<file path="src/rtl/parking_gate_controller_pkg.sv">
// rtl/parking_gate_controller_pkg.sv - shared types and defaults for the parking gate controller
// Purpose: FSM state and direction encodings, registered-output bundle, default timing
//          constants and the vacancy lookup used by the IDLE arbitration.
// Ports: none (package).
package parking_gate_controller_pkg;

  localparam int PASS_TIMEOUT_DEF = 255;
  localparam int CLOSE_CYCLES_DEF = 16;
  localparam int TIMER_W_DEF      = 8;

  typedef enum logic [1:0] {
    ST_IDLE    = 2'd0,
    ST_OPEN    = 2'd1,
    ST_COMMIT  = 2'd2,
    ST_CLOSING = 2'd3
  } state_t;

  typedef enum logic {
    DIR_ENTRY = 1'b0,
    DIR_EXIT  = 1'b1
  } dir_t;

  typedef struct packed {
    logic gate_open;
    logic entry_grant;
    logic exit_grant;
    logic entry_deny;
    logic car_entered;
    logic is_uni_car_entered;
    logic car_exited;
    logic is_uni_car_exited;
    logic timeout;
    logic busy;
  } lane_out_t;

  // Vacancy flag that applies to a car of the given class.
  function automatic logic has_space(input logic is_uni, input logic uni_vac, input logic pub_vac);
    return is_uni ? uni_vac : pub_vac;
  endfunction

endpackage

</file>
<file path="src/rtl/parking_gate_controller_if.sv">
// rtl/parking_gate_controller_if.sv - lane request/response bundle between requesters and controller
// Purpose: groups the requester, counter-flag and sensor inputs with the barrier and
//          counter-pulse outputs of the controller.
// Ports: master = requester/counter/sensor side, slave = controller side.
interface parking_gate_controller_if;

  logic entry_req;
  logic entry_is_uni;
  logic exit_req;
  logic exit_is_uni;
  logic uni_is_vacated_space;
  logic is_vacated_space;
  logic car_passed;

  logic gate_open;
  logic entry_grant;
  logic exit_grant;
  logic entry_deny;
  logic car_entered;
  logic is_uni_car_entered;
  logic car_exited;
  logic is_uni_car_exited;
  logic timeout;
  logic busy;

  modport master (
    output entry_req, entry_is_uni, exit_req, exit_is_uni,
           uni_is_vacated_space, is_vacated_space, car_passed,
    input  gate_open, entry_grant, exit_grant, entry_deny, car_entered,
           is_uni_car_entered, car_exited, is_uni_car_exited, timeout, busy
  );

  modport slave (
    input  entry_req, entry_is_uni, exit_req, exit_is_uni,
           uni_is_vacated_space, is_vacated_space, car_passed,
    output gate_open, entry_grant, exit_grant, entry_deny, car_entered,
           is_uni_car_entered, car_exited, is_uni_car_exited, timeout, busy
  );

endinterface

</file>
<file path="src/rtl/parking_gate_controller_timer.sv">
// rtl/parking_gate_controller_timer.sv - clear/enable up-counter with terminal-count compare
// Purpose: shared lane timer for the OPEN wait and the CLOSING hold.
// Ports: clk_i, rst_i (async, active-high), clr_i (to 0, wins over en_i), en_i (+1),
//        tc_val_i (terminal value), tc_o (count equals tc_val_i).
module parking_gate_controller_timer #(
  parameter int TIMER_W = 8
) (
  input  logic               clk_i,
  input  logic               rst_i,
  input  logic               clr_i,
  input  logic               en_i,
  input  logic [TIMER_W-1:0] tc_val_i,
  output logic               tc_o
);

  logic [TIMER_W-1:0] count_q, count_d;

  always_comb begin
    count_d = count_q;
    if (clr_i) begin
      count_d = '0;
    end else if (en_i) begin
      count_d = count_q + TIMER_W'(1);
    end
  end

  always_ff @(posedge clk_i or posedge rst_i) begin
    if (rst_i) begin
      count_q <= '0;
    end else begin
      count_q <= count_d;
    end
  end

  assign tc_o = (count_q == tc_val_i);

endmodule

</file>
<file path="src/rtl/parking_gate_controller.sv">
// rtl/parking_gate_controller.sv - reversible barrier lane arbiter and passage sequencer
// Purpose: grants the lane to entry or exit, opens the barrier, waits for the pass
//          sensor, emits one count pulse per passage, then holds the lane while closing.
// Ports: clk_i, rst_i (async, active-high), lane_if (slave modport; requests, vacancy
//        flags and pass sensor in; barrier, grants, deny, count pulses, timeout, busy out).
module parking_gate_controller
  import parking_gate_controller_pkg::*;
#(
  parameter int PASS_TIMEOUT = PASS_TIMEOUT_DEF,
  parameter int CLOSE_CYCLES = CLOSE_CYCLES_DEF,
  parameter int TIMER_W      = TIMER_W_DEF
) (
  input  logic                    clk_i,
  input  logic                    rst_i,
  parking_gate_controller_if.slave lane_if
);

  state_t    state_q, state_d;
  dir_t      last_dir_q, last_dir_d;
  logic      uni_q, uni_d;
  lane_out_t out_q, out_d;

  logic deny_ev, timeout_ev;
  logic win_entry, win_exit, entry_space;
  logic tmr_clr, tmr_en, tmr_tc;
  logic [TIMER_W-1:0] tmr_tc_val;

  // When both sides wait, the side that did not use the lane last goes first.
  assign win_entry   = lane_if.entry_req && (!lane_if.exit_req || last_dir_q == DIR_EXIT);
  assign win_exit    = lane_if.exit_req && !win_entry;
  assign entry_space = has_space(lane_if.entry_is_uni, lane_if.uni_is_vacated_space,
                                 lane_if.is_vacated_space);

  // Every state change restarts the timer, so OPEN and CLOSING both start at 0.
  assign tmr_clr    = (state_d != state_q);
  assign tmr_en     = (state_q == ST_OPEN) || (state_q == ST_CLOSING);
  assign tmr_tc_val = (state_q == ST_CLOSING) ? TIMER_W'(CLOSE_CYCLES - 1)
                                              : TIMER_W'(PASS_TIMEOUT - 1);

  parking_gate_controller_timer #(.TIMER_W(TIMER_W)) u_timer (
    .clk_i    (clk_i),
    .rst_i    (rst_i),
    .clr_i    (tmr_clr),
    .en_i     (tmr_en),
    .tc_val_i (tmr_tc_val),
    .tc_o     (tmr_tc)
  );

  always_ff @(posedge clk_i or posedge rst_i) begin
    if (rst_i) begin
      state_q    <= ST_IDLE;
      last_dir_q <= DIR_EXIT;
      uni_q      <= 1'b0;
      out_q      <= '0;
    end else begin
      state_q    <= state_d;
      last_dir_q <= last_dir_d;
      uni_q      <= uni_d;
      out_q      <= out_d;
    end
  end

  always_comb begin
    state_d    = state_q;
    last_dir_d = last_dir_q;
    uni_d      = uni_q;
    deny_ev    = 1'b0;
    timeout_ev = 1'b0;
    case (state_q)
      ST_IDLE: begin
        if (win_entry && !entry_space) begin
          // Refused entry still counts as the entry turn so a waiting exit goes next.
          deny_ev    = 1'b1;
          last_dir_d = DIR_ENTRY;
        end else if (win_entry) begin
          state_d    = ST_OPEN;
          last_dir_d = DIR_ENTRY;
          uni_d      = lane_if.entry_is_uni;
        end else if (win_exit) begin
          state_d    = ST_OPEN;
          last_dir_d = DIR_EXIT;
          uni_d      = lane_if.exit_is_uni;
        end
      end
      ST_OPEN: begin
        // A pass on the expiry cycle still commits.
        if (lane_if.car_passed) begin
          state_d = ST_COMMIT;
        end else if (tmr_tc) begin
          state_d    = ST_CLOSING;
          timeout_ev = 1'b1;
        end
      end
      ST_COMMIT: begin
        state_d = ST_CLOSING;
      end
      ST_CLOSING: begin
        if (tmr_tc) begin
          state_d = ST_IDLE;
        end
      end
    endcase
  end

  // Outputs are decoded from the next state and registered.
  always_comb begin
    out_d                    = '0;
    out_d.gate_open          = (state_d == ST_OPEN);
    out_d.entry_grant        = (state_d == ST_OPEN) && (last_dir_d == DIR_ENTRY);
    out_d.exit_grant         = (state_d == ST_OPEN) && (last_dir_d == DIR_EXIT);
    out_d.entry_deny         = deny_ev;
    out_d.car_entered        = (state_d == ST_COMMIT) && (last_dir_d == DIR_ENTRY);
    out_d.is_uni_car_entered = (state_d == ST_COMMIT) && (last_dir_d == DIR_ENTRY) && uni_d;
    out_d.car_exited         = (state_d == ST_COMMIT) && (last_dir_d == DIR_EXIT);
    out_d.is_uni_car_exited  = (state_d == ST_COMMIT) && (last_dir_d == DIR_EXIT) && uni_d;
    out_d.timeout            = timeout_ev;
    out_d.busy               = (state_d != ST_IDLE);
  end

  assign lane_if.gate_open          = out_q.gate_open;
  assign lane_if.entry_grant        = out_q.entry_grant;
  assign lane_if.exit_grant         = out_q.exit_grant;
  assign lane_if.entry_deny         = out_q.entry_deny;
  assign lane_if.car_entered        = out_q.car_entered;
  assign lane_if.is_uni_car_entered = out_q.is_uni_car_entered;
  assign lane_if.car_exited         = out_q.car_exited;
  assign lane_if.is_uni_car_exited  = out_q.is_uni_car_exited;
  assign lane_if.timeout            = out_q.timeout;
  assign lane_if.busy               = out_q.busy;

endmodule

</file>
<file path="src/flat_wrapper.sv">
// flat-port wrapper written by rule: the top's interface ports become plain ports
module parking_gate_controller_flat import parking_gate_controller_pkg::*;
#(
  parameter int PASS_TIMEOUT = PASS_TIMEOUT_DEF,
  parameter int CLOSE_CYCLES = CLOSE_CYCLES_DEF,
  parameter int TIMER_W      = TIMER_W_DEF
)
  (clk_i, rst_i, lane_if_entry_req, lane_if_entry_is_uni, lane_if_exit_req, lane_if_exit_is_uni, lane_if_uni_is_vacated_space, lane_if_is_vacated_space, lane_if_car_passed, lane_if_gate_open, lane_if_entry_grant, lane_if_exit_grant, lane_if_entry_deny, lane_if_car_entered, lane_if_is_uni_car_entered, lane_if_car_exited, lane_if_is_uni_car_exited, lane_if_timeout, lane_if_busy);
  parking_gate_controller_if lane_if_i ();
  input  logic clk_i;
  input  logic rst_i;
  input wire logic [$bits(lane_if_i.entry_req)-1:0] lane_if_entry_req;
  input wire logic [$bits(lane_if_i.entry_is_uni)-1:0] lane_if_entry_is_uni;
  input wire logic [$bits(lane_if_i.exit_req)-1:0] lane_if_exit_req;
  input wire logic [$bits(lane_if_i.exit_is_uni)-1:0] lane_if_exit_is_uni;
  input wire logic [$bits(lane_if_i.uni_is_vacated_space)-1:0] lane_if_uni_is_vacated_space;
  input wire logic [$bits(lane_if_i.is_vacated_space)-1:0] lane_if_is_vacated_space;
  input wire logic [$bits(lane_if_i.car_passed)-1:0] lane_if_car_passed;
  output wire logic [$bits(lane_if_i.gate_open)-1:0] lane_if_gate_open;
  output wire logic [$bits(lane_if_i.entry_grant)-1:0] lane_if_entry_grant;
  output wire logic [$bits(lane_if_i.exit_grant)-1:0] lane_if_exit_grant;
  output wire logic [$bits(lane_if_i.entry_deny)-1:0] lane_if_entry_deny;
  output wire logic [$bits(lane_if_i.car_entered)-1:0] lane_if_car_entered;
  output wire logic [$bits(lane_if_i.is_uni_car_entered)-1:0] lane_if_is_uni_car_entered;
  output wire logic [$bits(lane_if_i.car_exited)-1:0] lane_if_car_exited;
  output wire logic [$bits(lane_if_i.is_uni_car_exited)-1:0] lane_if_is_uni_car_exited;
  output wire logic [$bits(lane_if_i.timeout)-1:0] lane_if_timeout;
  output wire logic [$bits(lane_if_i.busy)-1:0] lane_if_busy;
  assign lane_if_i.entry_req = lane_if_entry_req;
  assign lane_if_i.entry_is_uni = lane_if_entry_is_uni;
  assign lane_if_i.exit_req = lane_if_exit_req;
  assign lane_if_i.exit_is_uni = lane_if_exit_is_uni;
  assign lane_if_i.uni_is_vacated_space = lane_if_uni_is_vacated_space;
  assign lane_if_i.is_vacated_space = lane_if_is_vacated_space;
  assign lane_if_i.car_passed = lane_if_car_passed;
  assign lane_if_gate_open = lane_if_i.gate_open;
  assign lane_if_entry_grant = lane_if_i.entry_grant;
  assign lane_if_exit_grant = lane_if_i.exit_grant;
  assign lane_if_entry_deny = lane_if_i.entry_deny;
  assign lane_if_car_entered = lane_if_i.car_entered;
  assign lane_if_is_uni_car_entered = lane_if_i.is_uni_car_entered;
  assign lane_if_car_exited = lane_if_i.car_exited;
  assign lane_if_is_uni_car_exited = lane_if_i.is_uni_car_exited;
  assign lane_if_timeout = lane_if_i.timeout;
  assign lane_if_busy = lane_if_i.busy;
  parking_gate_controller #(.PASS_TIMEOUT(PASS_TIMEOUT), .CLOSE_CYCLES(CLOSE_CYCLES), .TIMER_W(TIMER_W)) u_core (.clk_i(clk_i), .rst_i(rst_i), .lane_if(lane_if_i));
endmodule
</file>
<file path="config.mk">
export PLATFORM = ihp-sg13g2
export DESIGN_NAME = parking_gate_controller_flat
export DESIGN_NICKNAME = d
export VERILOG_FILES = /design/src/rtl/parking_gate_controller_pkg.sv /design/src/rtl/parking_gate_controller_if.sv /design/src/rtl/parking_gate_controller_timer.sv /design/src/rtl/parking_gate_controller.sv /design/src/flat_wrapper.sv
export SDC_FILE = /design/constraint.sdc
export NUM_CORES = 1
export LEC_CHECK = 0
export BUFFER_PORTS_ARGS = -buffer_cell sg13g2_buf_1
export CAP_MARGIN = 20
export CORE_MARGIN = 24
export CORE_UTILIZATION = 45
export DETAILED_ROUTE_END_ITERATION = 10
export PLACE_DENSITY = 0.75
export SETUP_SLACK_MARGIN = 0.3
export SYNTH_ARGS = -nofsm -noshare
export SYNTH_HDL_FRONTEND = slang
export SYNTH_HIERARCHICAL = 1
export SYNTH_SLANG_ARGS = --single-unit
</file>
<file path="constraint.sdc">
create_clock -name clk_i -period 2 [get_ports clk_i]
set_clock_uncertainty 0.05 [all_clocks]
set_input_delay 0.1 -clock clk_i [delete_from_list [all_inputs] [get_ports clk_i]]
set_output_delay 0.1 -clock clk_i [all_outputs]
set_load 0.03 [all_outputs]
</file>
<file path="ihp-sg13g2_excerpts/config.mk">
# From ihp-sg13g2/config.mk (excerpt)
# The design's config.mk overrides what is set with ?=.
export DONT_USE_CELLS += \
sg13g2_lgcp_1 \
sg13g2_sighold \
sg13g2_slgcp_1 \
sg13g2_dfrbp_2
export IO_PLACER_V ?= Metal2
export IO_PLACER_H ?= Metal3
export CORE_MARGIN ?= 17.5
export PLACE_DENSITY ?= 0.65
export MIN_ROUTING_LAYER    ?= Metal2
export MAX_ROUTING_LAYER    ?= Metal5
</file>
<file path="ihp-sg13g2_excerpts/tech.lef">
# From ihp-sg13g2/lef/sg13g2_tech.lef (excerpt)
LAYER Metal2
  TYPE ROUTING ;
  DIRECTION VERTICAL ;
  PITCH 0.48 ;
  WIDTH 0.20 ;
END Metal2
LAYER Metal3
  TYPE ROUTING ;
  DIRECTION HORIZONTAL ;
  PITCH 0.42 ;
  WIDTH 0.20 ;
END Metal3
LAYER Metal4
  TYPE ROUTING ;
  DIRECTION VERTICAL ;
  PITCH 0.48 ;
  WIDTH 0.20 ;
END Metal4
LAYER Metal5
  TYPE ROUTING ;
  DIRECTION HORIZONTAL ;
  PITCH 0.42 ;
  WIDTH 0.20 ;
END Metal5
# From ihp-sg13g2/lef/sg13g2_stdcell.lef (excerpt)
SITE CoreSite
  CLASS CORE ;
  SIZE 0.48 BY 3.78 ;
END CoreSite
</file>
<file path="ihp-sg13g2_excerpts/setRC.tcl">
# From ihp-sg13g2/setRC.tcl (excerpt)
# Resistance in kohm and capacitance in pF, per um of wire. Final timing uses extracted values instead.
set_layer_rc -layer Metal2 -resistance 2.53519E-03 -capacitance 1.69121E-04
set_layer_rc -layer Metal3 -resistance 1.54329E-03 -capacitance 1.82832E-04
set_layer_rc -layer Metal4 -resistance 6.31424E-04 -capacitance 1.66454E-04
set_layer_rc -layer Metal5 -resistance 6.84051E-04 -capacitance 8.57431E-05
set_wire_rc -signal -resistance 2.07259E-03 -capacitance 1.73072E-04
set_wire_rc -clock -resistance 2.48603E-03 -capacitance 1.44812E-04
</file>
<file path="ihp-sg13g2_excerpts/cells.lib">
/* Parts of the Liberty data used for synthesis and timing (excerpt, values as in the source). It
   holds, for a selection of cell families, the type with the most total area after synthesis (run
   1). It also covers part of the worst setup path after layout (run 1). Some of that path's arcs
   have their delay table, in full. Other cells, attributes and tables are omitted. */
/* ihp-sg13g2/lib/sg13g2_stdcell_typ_1p20V_25C.lib */
library (sg13g2_stdcell_typ_1p20V_25C) {
  delay_model : table_lookup;
  capacitive_load_unit (1,pf);
  leakage_power_unit : "1pW";
  time_unit : "1ns";
  voltage_unit : "1V";
  nom_temperature : 25;
  nom_voltage : 1.2;
  operating_conditions (sg13g2_stdcell_typ_1p20V_25C) {
    process : 1;
    temperature : 25;
    voltage : 1.2;
  }
  lu_table_template (TIMING_DELAY_7x7ds1) {
    variable_1 : input_net_transition;
    variable_2 : total_output_net_capacitance;
  }
  cell (sg13g2_dfrbpq_1) {
    area : 48.9888;
    cell_leakage_power : 510.516;
    pin (Q) {
      direction : "output";
      function : "IQ";
      timing () {
        related_pin : "CLK";
        timing_sense : non_unate;
        timing_type : rising_edge;
        cell_rise (TIMING_DELAY_7x7ds1) {
          index_1 ("0.0186, 0.0966, 0.174, 0.3294, 0.6408, 1.263, 2.5074");
          index_2 ("0.001, 0.0234, 0.039, 0.0648, 0.108, 0.18, 0.3");
          values ( \
            "0.156312, 0.221556, 0.264872, 0.336742, 0.456284, 0.655461, 0.98727", \
            "0.193883, 0.259702, 0.303134, 0.374646, 0.494267, 0.693571, 1.02603", \
            "0.219552, 0.28525, 0.328671, 0.400172, 0.519756, 0.718981, 1.05283", \
            "0.258003, 0.323679, 0.367198, 0.438686, 0.558207, 0.75734, 1.0894", \
            "0.313349, 0.378983, 0.422406, 0.494019, 0.613563, 0.812697, 1.14462", \
            "0.389671, 0.455303, 0.498808, 0.570266, 0.689911, 0.889149, 1.22102", \
            "0.492522, 0.55849, 0.601935, 0.673454, 0.793027, 0.992345, 1.32417" \
          );
        }
      }
    }
    pin (CLK) {
      direction : "input";
      capacitance : 0.00276968;
    }
    pin (D) {
      direction : "input";
      capacitance : 0.00141962;
    }
    pin (RESET_B) {
      direction : "input";
      capacitance : 0.00508666;
    }
    ff (IQ,IQN) {
      clear : "RESET_B'";
      clocked_on : "CLK";
      next_state : "D";
    }
  }
  cell (sg13g2_nand4_1) {
    area : 10.8864;
    pin (Y) {
      direction : "output";
      function : "!(A*B*C*D)";
      timing () {
        related_pin : "D";
        timing_sense : negative_unate;
        timing_type : combinational;
        cell_fall (TIMING_DELAY_7x7ds1) {
          index_1 ("0.0186, 0.0966, 0.174, 0.3294, 0.6408, 1.263, 2.5074");
          index_2 ("0.001, 0.0234, 0.039, 0.0648, 0.108, 0.18, 0.3");
          values ( \
            "0.0829563, 0.26089, 0.383439, 0.585524, 0.924268, 1.4886, 2.429", \
            "0.108794, 0.289985, 0.412895, 0.615797, 0.954387, 1.51909, 2.45905", \
            "0.1265, 0.313436, 0.436884, 0.639755, 0.978807, 1.54337, 2.48389", \
            "0.15249, 0.354015, 0.480567, 0.684932, 1.02435, 1.58912, 2.53059", \
            "0.187634, 0.422377, 0.557601, 0.77073, 1.11463, 1.68012, 2.62139", \
            "0.228723, 0.531543, 0.685669, 0.918641, 1.28188, 1.86062, 2.80524", \
            "0.284925, 0.693449, 0.885356, 1.15815, 1.56272, 2.18255, 3.1595" \
          );
        }
      }
    }
    pin (A) {
      direction : "input";
      capacitance : 0.00287103;
    }
    pin (B) {
      direction : "input";
      capacitance : 0.00301034;
    }
    pin (C) {
      direction : "input";
      capacitance : 0.00302907;
    }
    pin (D) {
      direction : "input";
      capacitance : 0.00299934;
    }
  }
  cell (sg13g2_nor2b_1) {
    area : 9.072;
    pin (Y) {
      direction : "output";
      function : "!(A+!B_N)";
      timing () {
        related_pin : "A";
        timing_sense : negative_unate;
        timing_type : combinational;
        cell_fall (TIMING_DELAY_7x7ds1) {
          index_1 ("0.0186, 0.0966, 0.174, 0.3294, 0.6408, 1.263, 2.5074");
          index_2 ("0.001, 0.0234, 0.039, 0.0648, 0.108, 0.18, 0.3");
          values ( \
            "0.0218649, 0.0737125, 0.108211, 0.165156, 0.260477, 0.419347, 0.684112", \
            "0.0430792, 0.119788, 0.157283, 0.215415, 0.310776, 0.469645, 0.734273", \
            "0.0544813, 0.15415, 0.198173, 0.261727, 0.359744, 0.518857, 0.783385", \
            "0.0687593, 0.205549, 0.262289, 0.339516, 0.449647, 0.615229, 0.880707", \
            "0.0872191, 0.280762, 0.358065, 0.460062, 0.597672, 0.79008, 1.07372", \
            "0.108967, 0.384378, 0.495463, 0.635317, 0.822715, 1.06855, 1.40809", \
            "0.130693, 0.515384, 0.677396, 0.882971, 1.1426, 1.48354, 1.92662" \
          );
        }
      }
    }
    pin (A) {
      direction : "input";
      capacitance : 0.00292348;
    }
    pin (B_N) {
      direction : "input";
      capacitance : 0.00226593;
    }
  }
  cell (sg13g2_o21ai_1) {
    area : 9.072;
    cell_leakage_power : 126.64;
    pin (Y) {
      direction : "output";
      function : "!((A1+A2)*B1)";
    }
    pin (A1) {
      direction : "input";
      capacitance : 0.00337155;
    }
    pin (A2) {
      direction : "input";
      capacitance : 0.0033406;
    }
    pin (B1) {
      direction : "input";
      capacitance : 0.00320963;
    }
  }
  cell (sg13g2_xnor2_1) {
    area : 14.5152;
    cell_leakage_power : 194.767;
    pin (Y) {
      direction : "output";
      function : "!(A^B)";
    }
    pin (A) {
      direction : "input";
      capacitance : 0.00562179;
    }
    pin (B) {
      direction : "input";
      capacitance : 0.00508831;
    }
  }
}
</file>
## Cells and area after synthesis (run 1), for the excerpt's cell types

Instances and area:

| library cell | count | area (µm²) |
|---|---|---|
| dfrbpq_1 | 22 | 1077.8 |
| xnor2_1 | 10 | 145.2 |
| o21ai_1 | 9 | 81.6 |
| nor2b_1 | 5 | 45.4 |
| nand4_1 | 4 | 43.5 |
| other types (19) | 62 | 576.9 |
| all cells | 112 | 1970.3 |

## Worst setup path after layout (run 1), arc by arc

Loads are pin plus wire capacitance. Wire resistance can move a delay away from a plain table lookup.

| start of the path | value |
|---|---|
| path type | reg-to-reg |
| clock arrival at the launching flip-flop | 0.2032 ns |

Arc by arc:

| library cell | timing arc | edge in and out | wire delay to the input (ns) | input slew (ns) | load (pF) | arc delay (ns) | output arrival (ns) |
|---|---|---|---|---|---|---|---|
| dfrbpq_1 | CLK->Q | rise->rise | 0.0000 | 0.0726 | 0.0294 | 0.2645 | 0.4677 |
| and2_1 | A->X | rise->rise | 0.0005 | 0.1250 | 0.0193 | 0.1634 | 0.6316 |
| inv_1 | A->Y | rise->fall | 0.0002 | 0.0897 | 0.0246 | 0.1166 | 0.7483 |
| xnor2_1 | B->Y | fall->rise | 0.0002 | 0.0896 | 0.0045 | 0.0947 | 0.8432 |
| nand4_1 | D->Y | rise->fall | 0.0000 | 0.0794 | 0.0039 | 0.1266 | 0.9699 |
| nor2_1 | A->Y | fall->rise | 0.0000 | 0.0872 | 0.0221 | 0.1920 | 1.1619 |
| nor2b_1 | A->Y | rise->fall | 0.0001 | 0.1990 | 0.0091 | 0.0947 | 1.2567 |
| a21oi_2 | A2->Y | fall->rise | 0.0001 | 0.0665 | 0.0363 | 0.1743 | 1.4312 |
| a21oi_1 | B1->Y | rise->fall | 0.0002 | 0.1734 | 0.0073 | 0.0833 | 1.5147 |

| end of the path | value |
|---|---|
| data arrival time | 1.5148 ns |
| required time | 2.0296 ns |
| setup slack | 0.5148 ns |

==> results of run 1 <==
-- synthesized netlist by cell type, drive strengths merged --
cell	number
and2	3
nand4	4
dfrbpq	22
nand2	11
inv	8
nand3b	1
nor3	2
a22oi	3
or3	5
nor2b	5
mux2	1
nand2b	1
xor2	2
nor2	8
a21oi	9
xnor2	10
o21ai	9
and3	3
nand3	3
tiehi	1
buf	1
-- how the worst min path moves through the flow --
stage / startpoint / end / slack (ps) / cells after the start
after detailed placement: u_core/uni_q / u_core/uni_q / 250 / 2
after global placement: u_core/uni_q / u_core/uni_q / 250 / 2
after global routing: lane_if_car_passed / u_core/lane_if.timeout / 70 / 2
final: lane_if_car_passed / u_core/lane_if.timeout / 60 / 2
after CTS: lane_if_car_passed / u_core/lane_if.timeout / 50 / 2
after floorplan: lane_if_car_passed / u_core/lane_if.timeout / 110 / 1
-- report_power, final --
group | internal (uW) | total [uW] | switching, uW
Clock | 53.0 | 147 | 93.9
Combinational | 170 | 397 | 227
Sequential | 739 | 814 | 74.8
Total | 962 | 1360 | 396
-- stage by stage --
stage | total power (uW) | cells | area, um^2 | hold slack, ps | utilization
2_1_floorplan | 1120 | 114 | 1980 | 109 | -
3_3_place_gp | 1200 | 134 | 2120 | 247 | 0.534
3_5_place_dp | 1210 | 134 | 2120 | 253 | 0.534
4_1_cts | 1350 | 141 | 2180 | 53.2 | 0.548
5_1_grt | 1440 | 141 | 2180 | 66.6 | 0.549
6_report | 1360 | 141 | 2180 | 64.6 | 0.549
-- final cells by class --
type	count	area, um^2
Inverter	8	43.5
Tie cell	3	21.8
Clock inverter	2	10.9
Fill cell	223	1790
Multi-Input combinational cell	80	833
Clock buffer	5	45.4
Timing Repair Buffer	21	152
Sequential cell	22	1080
-- worst max-delay path, stage by stage, from the launching register on --
cell      delay (ps)
dfrbpq_1         260
and2_1           160
inv_1            120
xnor2_1           90
nand4_1          130
nor2_1           190
nor2b_1           90
a21oi_2          170
a21oi_1           80
-- cell families (layout without fill, tap and decap cells) --
kind of cell,after synthesis,count (layout),synth area share
AOI/OAI and AO/OA,21,21,0.105
xor gates and xnor gates,12,12,0.0884
buffers and inverters,9,36,0.0295
DFF,22,22,0.547
muxes,1,1,0.00921
other,1,3,0.00368
and+or+nand+nor,46,46,0.217
-- per-layer routing --
layer	vias up	GRT usage	routed length [um]
Metal4	0	0	39
Metal3	10	0.0559	1380
Metal5	-	0	0
Metal1	449	-	-
Metal2	362	0.0895	1690
-- timing repair --
action	CTS	global route
hold buffers	0	0
endpoints found under the setup margin	0	8
gates resized for setup	0	1
setup buffers	0	0
==> flow_metrics.tcl, run 1 <==
set metrics [dict create \
    status "complete, no violations" \
    leakage_uw 0.121 \
    slew_headroom 0.908 \
    power_density_mw_per_mm2 622 \
    cts_tree "built" \
    postRouteAntennaNets 0 \
    timing.rr.end "u_core/u_timer/count_q[6]" \
    synthDistinctLibCells 24 \
    antennaDiodeCount 0 \
    clk_latency_ps 200 \
    grt_overflow 0 \
    endpoint "u_core/u_timer/count_q[6]" \
    grt_pass1_wl_mm 4.94 \
    grt_max_degree 9 \
    cp-end-kind "flop" \
    cap_viol_max_count 0 \
    nWellTaps 0 \
    drive_above_1_share 0.0709 \
    final_common_cell "dfrbpq_1" \
    wire_per_inst_um 22.0 \
    final_nets 150 \
    synth_top_area_share 0.547 \
    grt_pass1_vias 830 \
    drt-pass1-iter-count 4 \
    cts_max_path_buffers 2 \
    cts_buffers 5 \
    die_x_um 114 \
    min_path_type "input pin to flop" \
    cts.sinks 22 \
    required_ps 2030 \
    yosys_warnings 5 \
    clock.fmax_mhz 673 \
    r2r_setup_slack_ps 510 \
    hold_viol_final 0 \
    setup_slack_ps 515 \
    maxSlewViolCount 0 \
    area_growth_pct 10.9 \
    via_per_inst 5.82 \
    synth.largest_area_cell "dfrbpq_1" \
    design.portCount 19 \
    route.detailed.drc 0 \
    r2r_start "u_core/state_q[0]" \
    top_register "u_core/u_timer/count_q" \
    grt_setup_unrepaired "no" \
    place_congestion 0.497 \
    fin_tns_setup_ps 0 \
    syn_avg_cell_area_um2 17.6 \
    cp-startpoint "u_core/state_q[0]" \
    drv_fanout 0 \
    setup_viol 0 \
    critical_path_arrival_ps 1510 \
    netlist_instances 112 \
    reg2reg_depth 8 \
    htreeDepth 2 \
    largest_register_ffs 8 \
    routed_wirelength_mm 3.10 \
    die_h_um 114 \
    cts.clk_slew.worst_paths_ps 70 \
    pre_cts_slack_ps 432 \
    worst_slew_pin_slew_ps 231 \
    synth.cell_area_mm2 0.00197 \
    ir_worst_vdd_v 0.00309 \
    crit_fanout 8 \
    drt_iter0_markers 45 \
    synth_area_leaders "dfrbpq_1 (55%), xnor2_1 (7.4%), o21ai_1 (4.1%)" \
    std_cell_rows 16 \
    fin_crit_sh 0.743 \
    initial_utilization 0.495 \
    yosys_register_bits 22 \
    core_area_mm2 0.00398 \
    startpoint_type "flop" \
    largestRegisters "u_core/u_timer/count_q (8), u_core/state_q (2)" \
    portBuffers 18 \
    post-route-min-period_ps 1490 \
    seq_area_frac_synth 0.547 \
    cts-root-buf "buf_2" \
    grt_antenna_before_repair 0 \
    dp_hpwl_mm 2.47 \
    vias 821 \
    grt_use_total 0.0353 \
    crit_type "flop to flop" \
    dieArea_mm2 0.0130 \
    final_cell_mix "dfrbpq_1 (22), buf_1 (21), nand2_1 (11), inv_1 (10), xnor2_1 (10)" \
]
Power figures use the tool's default switching activity.
==> run 2, diff against run 1 <==
- PLACE_DENSITY: 0.75 -> 0.78
- clock period: 2 -> 1.36 ns (I/O delays scaled with it)
==> flow_metrics.tcl, run 2 (synthesized netlist as in run 1, its figures left out) <==
set metrics [dict create \
    status "complete, no violations" \
    crit_type "flop to flop" \
    grt_max_degree 9 \
    maxSlewViolCount 0 \
    drt-pass1-iter-count 4 \
    drv_fanout 0 \
    worst_slew_pin_slew_ps 214 \
    final_nets 164 \
    place_congestion 0.480 \
    grt_use_total 0.0407 \
    cts_tree "built" \
    leakage_uw 0.113 \
    hold_slack_ps 58.1 \
    power_density_mw_per_mm2 951 \
    multi_input_area_um2 856 \
    cts.sinks 22 \
    fin_tns_setup_ps 0 \
    nWellTaps 0 \
    initial_utilization 0.495 \
    setup_viol 0 \
    final_cell_mix "buf_1 (31), dfrbpq_1 (20), nand2_1 (10), xnor2_1 (10), o21ai_1 (9)" \
    hold_viol_final 0 \
    startpoint_type "flop" \
    clk_latency_ps 200 \
    cap_viol_max_count 0 \
    clock.fmax_mhz 815 \
    cts-root-buf "buf_2" \
    post-route-min-period_ps 1230 \
    cts_hold_buf 0 \
    required_ps 1380 \
    dieArea_mm2 0.0130 \
    wire_per_inst_um 23.3 \
    design.portCount 19 \
    postRouteAntennaNets 0 \
    slew_headroom 0.915 \
    grt_overflow 0 \
    ir_worst_vdd_v 0.00971 \
    dp_hpwl_mm 2.52 \
    fin_crit_sh 0.902 \
    area_growth_pct 19.9 \
    layout.area.seq_mm2 0.00108 \
    cp-end-kind "flop" \
    critical_path_arrival_ps 1250 \
    core_area_mm2 0.00398 \
    r2r_setup_slack_ps 130 \
    crit_fanout 4 \
    portBuffers 18 \
    grt_setup_unrepaired "yes" \
    via_per_inst 6.13 \
    fillers 207 \
    postLayoutCellArea_mm2 0.00236 \
    die_h_um 114 \
    htreeDepth 2 \
    min_path_type "input pin to flop" \
    routed_wirelength_mm 3.63 \
    std_cell_rows 16 \
    die_x_um 114 \
    antennaDiodeCount 0 \
    grt_antenna_before_repair 0 \
    drt_iter0_markers 148 \
    drive_above_1_share 0.160 \
    route.detailed.drc 0 \
    cts.clk_slew.worst_paths_ps 70 \
    largest_register_ffs 8 \
    largestRegisters "u_core/u_timer/count_q (8), u_core/state_q (2)" \
    vias 956 \
    fin_util 0.594 \
    cts_buffers 5 \
    grt_pass1_vias 962 \
    final_common_cell "buf_1" \
    dpl_cell_area_mm2 0.00214 \
    grt_pass1_wl_mm 5.62 \
    cts_max_path_buffers 2 \
    top_register "u_core/u_timer/count_q" \
]
-- run 2: cell types whose count changed in the layout (fill, tap and decap cells not counted), sizes merged --
| cell | previous run | this run |
|---|---|---|
| buf | 26 | 41 |
-- run 2: critical path, stage by stage, from the launching register on --
cell and delay [ps]:
dfrbpq_2 200, and2_2 140, inv_4 50, xnor2_1 80, nand4_1 160, nor2_2 120, buf_1 120, o21ai_1 80
a22oi_1 90
-- run 2: path summary, 6_finish.rpt --
kind | from | endpoint | cells after the start
min | lane_if_entry_req | u_core/lane_if.entry_grant | 3
max in group asynchronous | rst_i | u_core/lane_if.timeout | 3
max | u_core/state_q[0] | u_core/state_q[1] | 8
max reg2reg | u_core/state_q[0] | u_core/state_q[1] | 8
min in group asynchronous | rst_i | u_core/last_dir_q | 2
min reg2reg | u_core/uni_q | u_core/lane_if.is_uni_car_exited | 2
-- run 2: metrics by stage --
stage                     worst slack [ps]  total power [uW]  instances
after floorplan                        220              1690        114
after global placement                 140              1800        134
after detailed placement              83.8              1840        134
after CTS                              178              2110        148
after global routing                  38.7              2390        156
final                                  134              2250        156
-- run 2: power breakdown --
part	internal (uW)	switching [uW]	total (uW)
logic	384	455	839
clock network	86.1	141	227
registers	1090	89.5	1180
-- run 2: final cells by class --
cell class	instances	share of cell area
Multi-Input combinational cell	80	0.363
Clock buffer	6	0.0223
Inverter	8	0.0215
Tie cell	3	0.00922
Timing Repair Buffer	35	0.122
Clock inverter	2	0.00461
Sequential cell	22	0.458
-- run 2: timing repair --
item                                    in CTS  in global routing
setup buffers                                6                  8
endpoints found under the setup margin      15                 20
pin swaps                                    7                  1
gates resized for setup                      5                  4
-- run 2: per-layer routing --
layer	wire length (um)	global-route usage	part of all wire
Metal3	1590	0.0621	0.44
Metal5	0	0	0
Metal2	1860	0.101	0.51
Metal4	178	0.00483	0.049
